$ cat config.mk
export PLATFORM = ihp-sg13g2
export DESIGN_NAME = mac_accumulator
export DESIGN_NICKNAME = d
export VERILOG_FILES = /design/src/rtl/nn_mac_pkg.sv /design/src/rtl/mac_in_reg.sv /design/src/rtl/mac_accumulator.sv
export SDC_FILE = /design/constraint.sdc
export NUM_CORES = 1
export LEC_CHECK = 0
export BUFFER_PORTS_ARGS = -buffer_cell sg13g2_buf_4
export CAP_MARGIN = 10
export CORE_MARGIN = 24
export CORE_UTILIZATION = 40
export CTS_BUF_LIST = sg13g2_buf_16
export DETAILED_ROUTE_END_ITERATION = 6
export PLACE_DENSITY = 0.67
export SLEW_MARGIN = 20
export SYNTH_ARGS = -nofsm -noshare
export SYNTH_HDL_FRONTEND = slang
export SYNTH_HIERARCHICAL = 1
export SYNTH_SLANG_ARGS = --single-unit
$ cat constraint.sdc
create_clock -name clk -period 2.5 [get_ports clk]
set_input_delay 0.25 -clock clk [delete_from_list [all_inputs] [get_ports clk]]
set_output_delay 0.25 -clock clk [all_outputs]
set_load 0.005 [all_outputs]
$ cat src/rtl/nn_mac_pkg.sv
// Shared definitions for the NN multiply-accumulate datapath: default widths,
// accumulator state encoding and the unsigned saturation helper.
package nn_mac_pkg;

  localparam int PROD_W_DEF = 64;
  localparam int OUT_W_DEF  = 32;
  localparam int SAT_W      = 128;

  typedef enum logic {
    ACCUM = 1'b0,
    DONE  = 1'b1
  } mac_state_t;

  // Clamp an unsigned value to the largest number representable in width bits.
  function automatic logic [SAT_W-1:0] sat_u(input logic [SAT_W-1:0] value, input int width);
    logic [SAT_W-1:0] max_v;
    max_v = (SAT_W'(1) << width) - SAT_W'(1);
    return (value > max_v) ? max_v : value;
  endfunction

endpackage

$ cat src/rtl/mac_in_reg.sv
// One-deep product register that cuts the multiplier-to-adder timing path.
// Accepts a new beat whenever it is empty or the accumulator is consuming.
module mac_in_reg
  import nn_mac_pkg::*;
#(
  parameter int PROD_W = PROD_W_DEF
) (
  input  logic              clk,
  input  logic              rst_n,
  input  logic              clr,
  input  logic              in_valid,
  input  logic [PROD_W-1:0] in_product,
  input  logic              consume,
  input  logic              accum_state,
  output logic              in_ready,
  output logic [PROD_W-1:0] p_reg,
  output logic              p_vld
);

  logic accept;

  // Only registered state feeds in_ready, so no path from in_valid.
  assign in_ready = !p_vld || accum_state;
  assign accept   = in_valid && in_ready;

  always_ff @(posedge clk or negedge rst_n) begin
    if (!rst_n) begin
      p_reg <= '0;
      p_vld <= 1'b0;
    end else if (clr) begin
      p_vld <= 1'b0;
    end else if (accept) begin
      p_reg <= in_product;
      p_vld <= 1'b1;
    end else if (consume) begin
      p_vld <= 1'b0;
    end
  end

endmodule

$ cat src/rtl/mac_accumulator.sv
// Sums VEC_LEN consecutive unsigned products into one dot-product result and
// presents it as exact sum, 32-bit saturated value and overflow flag.
//
// state | meaning
// ACCUM | adding registered products into acc, counting beats
// DONE  | result held in acc, waiting for out_ready
module mac_accumulator
  import nn_mac_pkg::*;
#(
  parameter int PROD_W  = PROD_W_DEF,
  parameter int OUT_W   = OUT_W_DEF,
  parameter int VEC_LEN = 16,
  parameter int ACC_W   = 68
) (
  input  logic              clk,
  input  logic              rst_n,
  input  logic              clr,
  input  logic              in_valid,
  output logic              in_ready,
  input  logic [PROD_W-1:0] in_product,
  output logic              out_valid,
  input  logic              out_ready,
  output logic [ACC_W-1:0]  out_sum,
  output logic [OUT_W-1:0]  out_sat,
  output logic              out_ovf
);

  localparam int CNT_W = (VEC_LEN > 1) ? $clog2(VEC_LEN) : 1;
  localparam logic [CNT_W-1:0] CNT_LAST = CNT_W'(VEC_LEN - 1);

  if (VEC_LEN < 1 || VEC_LEN > 65536) begin : g_vec_len_chk
    $error("mac_accumulator: VEC_LEN out of range 1..65536");
  end
  if (ACC_W < PROD_W + $clog2(VEC_LEN)) begin : g_acc_w_chk
    $error("mac_accumulator: ACC_W too narrow for PROD_W and VEC_LEN");
  end
  if (ACC_W <= OUT_W || ACC_W > SAT_W) begin : g_out_w_chk
    $error("mac_accumulator: ACC_W must exceed OUT_W and fit the saturation helper");
  end

  mac_state_t        state;
  logic [ACC_W-1:0]  acc;
  logic [CNT_W-1:0]  cnt;
  logic [PROD_W-1:0] p_reg;
  logic              p_vld;
  logic              consume;

  assign consume = (state == ACCUM) && p_vld;

  mac_in_reg #(
    .PROD_W (PROD_W)
  ) u_in_reg (
    .clk         (clk),
    .rst_n       (rst_n),
    .clr         (clr),
    .in_valid    (in_valid),
    .in_product  (in_product),
    .consume     (consume),
    .accum_state (state == ACCUM),
    .in_ready    (in_ready),
    .p_reg       (p_reg),
    .p_vld       (p_vld)
  );

  always_ff @(posedge clk or negedge rst_n) begin
    if (!rst_n) begin
      state <= ACCUM;
      acc   <= '0;
      cnt   <= '0;
    end else if (clr) begin
      state <= ACCUM;
      acc   <= '0;
      cnt   <= '0;
    end else begin
      case (state)
        ACCUM: begin
          if (p_vld) begin
            // First beat of a vector overwrites the previous result.
            acc <= (cnt == '0) ? ACC_W'(p_reg) : acc + ACC_W'(p_reg);
            if (cnt == CNT_LAST) begin
              cnt   <= '0;
              state <= DONE;
            end else begin
              cnt <= cnt + CNT_W'(1);
            end
          end
        end
        DONE: begin
          if (out_ready) state <= ACCUM;
        end
        default: state <= ACCUM;
      endcase
    end
  end

  assign out_valid = (state == DONE);
  assign out_sum   = acc;
  assign out_sat   = OUT_W'(sat_u(SAT_W'(acc), OUT_W));
  assign out_ovf   = |acc[ACC_W-1:OUT_W];

endmodule
==> results of run 1 <==
## through the flow
step | worst slack (ns) | area [sq um] | TNS [ns]
after floorplan | 0.2147 | 22190 | 0
after global placement | -0.003834 | 24420 | -0.003834
after detailed placement | -0.06517 | 24420 | -0.1584
after CTS | -0.0009397 | 26730 | -0.0009397
after global routing | -0.1204 | 27060 | -1.261
final | 0.01939 | 27060 | 0
## logic make-up (layout without fill, tap and decap cells)
group / Yosys count / in the layout / share of synthesized area [%]
AND/OR/NAND/NOR: 634 / 634 / 24.82
XOR/XNOR: 39 / 39 / 2.552
AO/OA/AOI/OAI: 501 / 501 / 23.83
flip-flops: 138 / 138 / 30.47
multiplexers: 92 / 92 / 7.557
buffers and inverters: 255 / 554 / 10.76
## power breakdown
part,internal (mW),switching (mW),total (mW)
combinational,1.34,1.66,3.01
clock,2.85,1.05,3.90
sequential,3.44,0.342,3.79
total,7.64,3.05,10.7
## synthesized netlist by cell type, types with 4 or more instances
| cell type | number |
|---|---|
| buf_16 | 8 |
| nand3b_1 | 12 |
| a221oi_1 | 62 |
| nand2_1 | 106 |
| and4_1 | 7 |
| nand4_1 | 16 |
| or4_1 | 5 |
| xor2_1 | 17 |
| xnor2_1 | 22 |
| buf_1 | 164 |
| mux2_2 | 4 |
| a21o_1 | 57 |
| a22oi_1 | 108 |
| buf_8 | 16 |
| nor4_1 | 26 |
| nor2b_1 | 55 |
| buf_2 | 8 |
| buf_4 | 7 |
| and3_1 | 10 |
| nand2b_1 | 34 |
| and2_1 | 61 |
| or2_1 | 24 |
| nor3_1 | 47 |
| nor2_1 | 186 |
| inv_1 | 52 |
| nand3_1 | 31 |
| a21oi_1 | 167 |
| o21ai_1 | 106 |
| mux2_1 | 88 |
| dfrbpq_1 | 138 |
## per-layer routing
layer	wire (um)	up-vias	part of all wire [%]	track usage (%)
Metal2	28450	6217	47	22.01
Metal1	-	6548	-	-
Metal5	27	-	0.045	0
Metal4	3336	6	5.5	0.3288
Metal3	28390	507	47	16.21
## final timing paths
path	startpoint	endpoint	cells past startpoint
max in group asynchronous	rst_n	out_sum[12]	4
max	out_sum[19]	out_sum[61]	16
min reg2reg	out_valid	out_valid	2
min in group asynchronous	rst_n	out_sum[34]	1
min	clr	out_sum[54]	2
max reg2reg	out_sum[19]	out_sum[61]	16
## repair_timing
item | CTS | global route
resized for setup | 1 | 37
pin swaps | 3 | 34
setup buffers | 3 | 24
setup endpoints to repair | 9 | 24
hold buffers | 0 | 0
gates cloned | 0 | 0
## worst max-delay path, delay by kind of cell, from the launching register on
family | cells | cell delay [ns]
AND/OR/NAND/NOR | 8 | 1.04
AO/OA/AOI/OAI | 5 | 0.71
buffers and inverters | 3 | 0.38
flip-flops | 1 | 0.21
## cells in the final DEF (no fill, tap or decap), types with 12 or more instances in the layout
master	instances
a21o_1	56
a21oi_1	159
a221oi_1	62
a22oi_1	108
and2_1	60
buf_1	240
buf_16	49
buf_2	27
buf_4	174
dfrbpq_1	129
inv_1	62
mux2_1	88
nand2_1	104
nand2b_1	34
nand3_1	31
nand3b_1	12
nand4_1	16
nor2_1	184
nor2b_1	55
nor3_1	43
nor4_1	23
o21ai_1	106
or2_1	24
xnor2_1	22
xor2_1	17
## cell type report
class,instances,area (sq um)
Fill cell,3218,27170
Multi-Input combinational cell,1266,13160
Sequential cell,138,6777
Timing Repair Buffer,443,4560
Clock buffer,49,2223
Inverter,52,283.0
Clock inverter,10,54.43
==> results.json, run 1 <==
{
  "place_inst": 1872,
  "rsz0062_at_grt": "yes",
  "numCtsBuffers": 49,
  "fp.dieW_um": 283.5,
  "required_ns": 2.65,
  "synth-seq-cells": 138,
  "layout.nets": 2019,
  "final-setup-viol-count": 0,
  "start_util_pct": 40.91,
  "hold_slack_ns": 0.1371,
  "vias": 13278,
  "startpoint_type": "flop",
  "synth.area.top_cells": "dfrbpq_1 30%, mux2_1 7.2%, a21oi_1 6.8%",
  "drive_above_1_share_pct": 15.22,
  "cp-end-kind": "flop",
  "synth_top_area_cell": "dfrbpq_1",
  "yosysWarnings": 4,
  "timing.slew.headroom_pct": 78.55,
  "cp_data_arrival_time_ns": 2.63,
  "taps": 0,
  "htreeDepth": 5,
  "powerDensity_nw_per_um2": 395.1,
  "grtUsageTotal_pct": 9.495,
  "critPathKind": "flop to flop",
  "grt_start_max_net_pins": 17,
  "syn_area_sq_um": 22190,
  "ant_nets": 0,
  "slowest_stage": "or4_2",
  "root_buffer": "buf_16",
  "synth_cell_types": 39,
  "ys_seq_area_share_pct": 30.47,
  "rows": 61,
  "grt_pass1_vias": 12943,
  "syn_inst": 1659,
  "largest_register_ffs": 68,
  "clkLatencyLatePin_ns": 0.30,
  "portBuffers": 171,
  "drv_slew": 0,
  "ys.flop_type": "dfrbpq_1",
  "final_core_util_pct": 49.90,
  "drtIter0Drc": 851,
  "fin_crit_ns": 2.481,
  "routed_via_density": 6.781,
  "clockBufferDepth": 3,
  "antenna_found_initial": 0,
  "hold_violations": 0,
  "cap_viol_max_count": 0,
  "post-dp-hpwl_um": 46820,
  "gr-total-overflow": 0,
  "die_h_um": 283.5,
  "hold_class": "input pin to flop",
  "tightestPinTransition_ns": 0.5377,
  "netlist.area_leader.share_pct": 30.47,
  "fmax_ghz": 0.4031,
  "instances_no_fill": 1958,
  "p_leak_nw": 1873,
  "fin_crit_sh_pct": 99.22,
  "synth_area_per_cell_sq_um": 13.37,
  "wirelength_um": 60210,
  "ir_drop_v": 0.009167,
  "drc_errors": 0,
  "num_antenna_cells": 0,
  "failed_checks": "fanout limit",
  "r2r_slack_ns": 0.02,
  "ioPinCount": 172,
  "slowest_delay_ns": 0.26,
  "drt_first_pass_iters": 5,
  "total_power_mw": 10.69,
  "coreArea_sq_um": 54230,
  "worst_clock_skew_ns": 0.01162,
  "cts_tree": "done",
  "drv_fanout": 1,
  "clk_pin_slew_ns": 0.02,
  "dieArea_sq_um": 80380,
  "syn2layout_area_growth_pct": 21.96,
  "path_cells": "a21o_1 -> a221oi_1 -> buf_2 -> nor3_2 -> or3_2 -> or4_2 -> o21ai_1 -> buf_2 -> nand4_1 -> buf_2 -> nand3_1 -> nand4_1 -> a221oi_1 -> or3_2 -> nand2_2 -> a221oi_1",
  "wl_per_cell_um": 30.75,
  "cts_num_sinks": 138,
  "outcome": "finished, violations left",
  "syn-num-nets": 1728,
  "grt_first_pass_wirelength_um": 90550,
  "crit_fanout": 5,
  "gp_congestion": 0.5284
}
No activity file was read; power rests on OpenSTA's default activity.
==> run 2, diff against run 1 <==
--- a/config.mk
+++ b/config.mk
@@ -7,11 +7,13 @@
 export LEC_CHECK = 0
 export BUFFER_PORTS_ARGS = -buffer_cell sg13g2_buf_4
 export CAP_MARGIN = 10
+export CELL_PAD_IN_SITES_DETAIL_PLACEMENT = 1
+export CELL_PAD_IN_SITES_GLOBAL_PLACEMENT = 1
 export CORE_MARGIN = 24
 export CORE_UTILIZATION = 40
 export CTS_BUF_LIST = sg13g2_buf_16
 export DETAILED_ROUTE_END_ITERATION = 6
-export PLACE_DENSITY = 0.67
+export PLACE_DENSITY = 0.82
 export SLEW_MARGIN = 20
 export SYNTH_ARGS = -nofsm -noshare
 export SYNTH_HDL_FRONTEND = slang
==> run 2 against run 1 <==
The flow finishes with violations (fanout limit, setup timing). Register-to-register slack got worse by 0.07 ns. Largest cell class unchanged. Highest routed layer unchanged. Routed wire length up 13%. Power up 2.0%. Maximum frequency is 2.9% lower.
==> results.json, run 2 (synthesized netlist as in run 1, its figures left out) <==
{
  "detailed_place.area_sq_um": 24400,
  "cts_num_sinks": 138,
  "seq_area_sq_um": 6779,
  "fp.dieW_um": 283.5,
  "tightestPinTransition_ns": 0.5589,
  "clk_pin_slew_ns": 0.02,
  "gr-total-overflow": 0,
  "multi_input_area_sq_um": 13190,
  "drv_fanout": 1,
  "cts_tree": "done",
  "gp_congestion": 0.5328,
  "root_buffer": "buf_16",
  "slowest_delay_ns": 0.25,
  "path_cells": "xnor2_1 -> nor4_1 -> a21oi_1 -> and4_1 -> a21o_1 -> o21ai_1 -> a21o_1 -> a221oi_1 -> buf_2 -> o21ai_1 -> buf_1 -> buf_1 -> buf_1 -> buf_1 -> a221oi_1 -> a21o_1 -> a21oi_1",
  "rows": 61,
  "ctsHoldBuffers": 0,
  "fin_area_sq_um": 27280,
  "wl_per_cell_um": 34.09,
  "dieArea_sq_um": 80380,
  "hold_class": "input pin to flop",
  "failed_checks": "fanout limit, setup timing",
  "outcome": "finished, violations left",
  "drc_errors": 0,
  "wl_metal3_um": 29250,
  "coreArea_sq_um": 54230,
  "routed.top_layer": "Metal5",
  "start_util_pct": 40.91,
  "cp_data_arrival_time_ns": 2.72,
  "layout.cells.most_common": "buf_1",
  "grt_first_pass_wirelength_um": 100200,
  "wl_metal2_um": 34680,
  "cap_viol_max_count": 0,
  "post-dp-hpwl_um": 51310,
  "fmax_ghz": 0.3914,
  "routed_via_density": 6.944,
  "grt_start_max_net_pins": 17,
  "metal4WireLength_um": 3800,
  "fin_crit_sh_pct": 102.2,
  "taps": 0,
  "ir_drop_v": 0.009003,
  "final_cell_mix": "266 x buf_1, 185 x nor2_1, 171 x buf_4",
  "clockBufferDepth": 3,
  "cpMostUsedCell": "buf_1",
  "drtIter0Drc": 1042,
  "wirelength_um": 67780,
  "hold_violations": 0,
  "critical-path-top-delay-family": "compound AO/OA/AOI/OAI gates",
  "slowest_stage": "and4_1",
  "cp-end-kind": "flop",
  "numCtsBuffers": 49,
  "worst_clock_skew_ns": 0.01015,
  "hold_slack_ns": 0.1459,
  "powerDensity_nw_per_um2": 399.7,
  "die_h_um": 283.5,
  "critPathKind": "flop to flop",
  "crit_fanout": 4,
  "num_antenna_cells": 0,
  "portBuffers": 171,
  "htreeDepth": 5,
  "timing.slew.headroom_pct": 77.71,
  "drive_above_1_share_pct": 15.64,
  "worst_slack_ns": -0.05485,
  "vias": 13805,
  "layout.nets": 2049,
  "ant_nets": 0,
  "antenna_found_initial": 0,
  "p_leak_nw": 1659,
  "ioPinCount": 172,
  "drt_first_pass_iters": 6,
  "fillers": 3867,
  "fin_crit_ns": 2.555,
  "drv_slew": 0,
  "grt_pass1_vias": 13654,
  "required_ns": 2.66,
  "final-setup-viol-count": 4,
  "grtUsageTotal_pct": 10.55,
  "syn2layout_area_growth_pct": 22.95,
  "clkLatencyLatePin_ns": 0.29,
  "critPathBufInv": 5,
  "largest_register_ffs": 68,
  "rsz0062_at_grt": "yes",
  "startpoint_type": "flop"
}
-- run 2: final timing paths --
| kind | startpoint | to | slack (ns) | cells after the start |
|---|---|---|---|---|
| max | u_in_reg/p_reg[9] | out_sum[50] | -0.05 | 17 |
| max in group asynchronous | rst_n | u_in_reg/p_reg[29] | 1.51 | 4 |
| min reg2reg | cnt[3] | out_valid | 0.34 | 2 |
| max reg2reg | u_in_reg/p_reg[9] | out_sum[50] | -0.05 | 17 |
| min | in_valid | u_in_reg/p_vld | 0.15 | 3 |
| min in group asynchronous | rst_n | u_in_reg/p_reg[11] | 0.21 | 1 |
-- run 2: layout make-up --
cell class              instances  share of cell area, %
multi-input cells            1266                  48.34
flip-flops and latches        138                  24.85
repair buffers                473                  17.42
clock buffers                  49                  8.147
inverters                      52                  1.038
clock inverters                10                 0.1995
-- run 2: worst register-to-register path, delay by kind of cell (launching register included) --
family / cells / stage delay [ns]
xor+xnor: 1 / 0.18
flops: 1 / 0.21
buf+inv: 5 / 0.45
simple gates: 2 / 0.35
compound gates: 9 / 1.23
-- run 2: through the flow --
step / util (%) / power [mW] / cells / setup TNS, ns / worst slack, ns
after detailed placement: 44.98 / 6.741 / 1873 / -0.2475 / -0.09451
after floorplan: - / 5.747 / 1659 / 0 / 0.2147
after CTS: 49.29 / 10.71 / 1937 / -0.008693 / -0.008693
after global placement: 44.98 / 6.608 / 1873 / 0 / 0.02710
after global routing: 50.30 / 11.36 / 1988 / -2.666 / -0.2119
final: 50.30 / 10.90 / 1988 / -0.07401 / -0.05485
-- run 2: report_power, final --
part / internal [mW] / total (mW) / switching (mW)
combinational: 1.38 / 3.21 / 1.82
sequential: 3.44 / 3.78 / 0.337
clock: 2.85 / 3.92 / 1.07
total: 7.67 / 10.9 / 3.23
-- run 2: per-layer routing --
layer | up-vias | global-route usage, %
Metal1 | 6606 | -
Metal2 | 6688 | 26.66
Metal3 | 509 | 16.26
Metal4 | 2 | 0.3554
Metal5 | - | 0
-- run 2: what timing repair did --
action | CTS | global route
gates resized for setup | 2 | 48
endpoints found under the setup margin | 14 | 30
pin swaps | 7 | 51
cloned | 0 | 0
setup buffers | 5 | 52
==> run 3, diff against run 2 <==
--- a/config.mk
+++ b/config.mk
@@ -10,10 +10,10 @@
 export CELL_PAD_IN_SITES_DETAIL_PLACEMENT = 1
 export CELL_PAD_IN_SITES_GLOBAL_PLACEMENT = 1
 export CORE_MARGIN = 24
-export CORE_UTILIZATION = 40
+export CORE_UTILIZATION = 47
 export CTS_BUF_LIST = sg13g2_buf_16
 export DETAILED_ROUTE_END_ITERATION = 6
-export PLACE_DENSITY = 0.82
+export PLACE_DENSITY = 0.86
 export SLEW_MARGIN = 20
 export SYNTH_ARGS = -nofsm -noshare
 export SYNTH_HDL_FRONTEND = slang
==> run 3 against run 2 <==
Cell count grew 1.9%. Die area shrank 12%. Via count grew 7.1%. Largest cell class unchanged. Critical path depth grew 2. Combinational power grew 4%. The run still ends with fanout limit, setup timing unresolved. Register-to-register slack lost 0.18 ns. Critical endpoint is now out_sum[62]. Clock-buffer cell count is the same.
==> results.json, run 3 (synthesized netlist as in run 1, its figures left out) <==
{
  "clkPwrFrac_pct": 35.7,
  "gr-total-overflow": 0,
  "clk_pin_slew_ns": 0.02,
  "start_util_pct": 48.31,
  "final-setup-viol-count": 17,
  "startpoint_type": "flop",
  "worst_clock_skew_ns": 0.01153,
  "wl_per_cell_um": 36.29,
  "hold_start": "clr",
  "vias": 14783,
  "p_leak_nw": 1102,
  "fmax_ghz": 0.3657,
  "powerDensity_nw_per_um2": 401.5,
  "reg2reg_depth": 19,
  "grt_pass1_vias": 13914,
  "wl_metal2_um": 35920,
  "wl_metal3_um": 30520,
  "instances_no_fill": 2025,
  "swShare_pct": 30.51,
  "fillers": 3223,
  "dieArea_sq_um": 70370,
  "min_to": "cnt[2]",
  "critPathKind": "flop to flop",
  "required_ns": 2.65,
  "layout.nets": 2086,
  "antenna_found_initial": 0,
  "grt_first_pass_wirelength_um": 103600,
  "timing.slew.headroom_pct": 74.28,
  "clockBufferDepth": 3,
  "die_h_um": 265.3,
  "crit_fanout": 4,
  "pwr-share-comb_pct": 30.1,
  "coreArea_sq_um": 45930,
  "portBuffers": 171,
  "root_buffer": "buf_16",
  "drtIter0Drc": 1213,
  "grtUsageTotal_pct": 12.61,
  "post-place-ws_ns": -0.06412,
  "tightestPinTransition_ns": 0.6450,
  "r2r-end": "out_sum[62]",
  "drv_slew": 0,
  "layout.cells.most_common": "buf_1",
  "rows": 56,
  "syn2layout_area_growth_pct": 24.53,
  "final_cell_mix": "303 x buf_1, 182 x nor2_1, 172 x buf_4",
  "gp_congestion": 0.4978,
  "hold_violations": 0,
  "failed_checks": "fanout limit, setup timing",
  "fin_crit_sh_pct": 109.4,
  "numCtsBuffers": 49,
  "p_switching_mw": 3.385,
  "final_core_util_pct": 60.17,
  "r2r_slack_ns": -0.23,
  "cts_tree": "done",
  "fin_area_sq_um": 27630,
  "cp_data_arrival_time_ns": 2.89,
  "p_int_mw": 7.709,
  "routed_via_density": 7.300,
  "seqPwrFrac_pct": 34.2,
  "largest_register_ffs": 68,
  "fin_crit_ns": 2.735,
  "routed.top_layer": "Metal5",
  "drive_above_1_share_pct": 15.85,
  "post-dp-hpwl_um": 50440,
  "place_inst": 1876,
  "detailed_place.area_sq_um": 24400,
  "ir_drop_v": 0.005538,
  "htreeDepth": 5,
  "rsz0062_at_grt": "yes",
  "fp.dieW_um": 265.3,
  "ioPinCount": 172,
  "drt_first_pass_iters": 4,
  "num_antenna_cells": 0,
  "cap_viol_max_count": 0,
  "clkLatencyLatePin_ns": 0.30,
  "drv_fanout": 1,
  "whs_path_depth": 2,
  "ctsHoldBuffers": 0,
  "ant_nets": 0,
  "drc_errors": 0,
  "outcome": "finished, violations left",
  "wirelength_um": 73500,
  "metal4WireLength_um": 6827,
  "hold_class": "input pin to flop",
  "worstReg2RegStart": "out_sum[1]",
  "worst_slack_ns": -0.2348,
  "cp-end-kind": "flop",
  "cts_num_sinks": 138,
  "grt_start_max_net_pins": 17,
  "taps": 0
}
## run 3: cell type report
type / count / area (sq um) / area share (%)
Inverter: 52 / 283.0 / 1.024
Clock inverter: 10 / 54.43 / 0.1970
Sequential cell: 138 / 6782 / 24.55
Timing Repair Buffer: 510 / 5042 / 18.25
Clock buffer: 49 / 2223 / 8.044
Multi-Input combinational cell: 1266 / 13250 / 47.94
## run 3: what timing repair did
| action | 4_1_cts | 5_1_grt |
|---|---|---|
| hold endpoints to repair | 0 | 0 |
| endpoints found under the setup margin | 15 | 36 |
| pin swaps | 17 | 61 |
| setup buffers | 35 | 62 |
| resized for setup | 9 | 54 |
## run 3: per-stage QoR
step                 TNS [ns]  hold slack, ns  total power, mW
floorplan                   0          0.2967            5.747
global placement            0          0.3295            6.590
detailed placement   -0.09133          0.3380            6.725
CTS                 -0.009934          0.1014            10.73
global route           -4.432          0.1024            11.51
finish                 -1.439          0.1312            11.10
## run 3: critical path: stages (launching register included)
cell and delay [ns]:
dfrbpq_2 0.20, buf_1 0.08, o21ai_1 0.17, buf_2 0.13
buf_1 0.08, a221oi_1 0.10, or4_1 0.28, a21o_2 0.17
o21ai_1 0.10, buf_2 0.11, nand4_1 0.11, buf_2 0.14
nand3_1 0.06, nand4_1 0.13, buf_2 0.12, buf_2 0.08
a22oi_1 0.14, o21ai_1 0.13, mux2_1 0.16, a21oi_1 0.10
## run 3: power groups by stage
stage / clock network (mW) / registers [mW] / logic (mW)
after floorplan: 0 / 3.57 / 2.18
after global placement: 0 / 3.76 / 2.83
after detailed placement: 0 / 3.79 / 2.94
after CTS: 3.91 / 3.78 / 3.05
after global routing: 4.07 / 3.84 / 3.60
final: 3.96 / 3.80 / 3.34
## run 3: layer usage
| layer | up-vias | GRT usage [%] |
|---|---|---|
| Metal4 | 19 | 0.9444 |
| Metal2 | 7161 | 32.01 |
| Metal1 | 6692 | - |
| Metal5 | - | 0.07895 |
| Metal3 | 911 | 18.86 |
## run 3: how the worst max path moves through the flow
stage	startpoint	end	slack [ns]
after floorplan	u_in_reg/p_reg[1]	out_sum[61]	0.21
after global placement	u_in_reg/p_reg[5]	out_sum[42]	0.09
after detailed placement	u_in_reg/p_reg[3]	out_sum[61]	-0.06
after CTS	u_in_reg/p_reg[5]	out_sum[42]	-0.007
after global routing	out_sum[1]	out_sum[62]	-0.36
final	out_sum[1]	out_sum[62]	-0.23
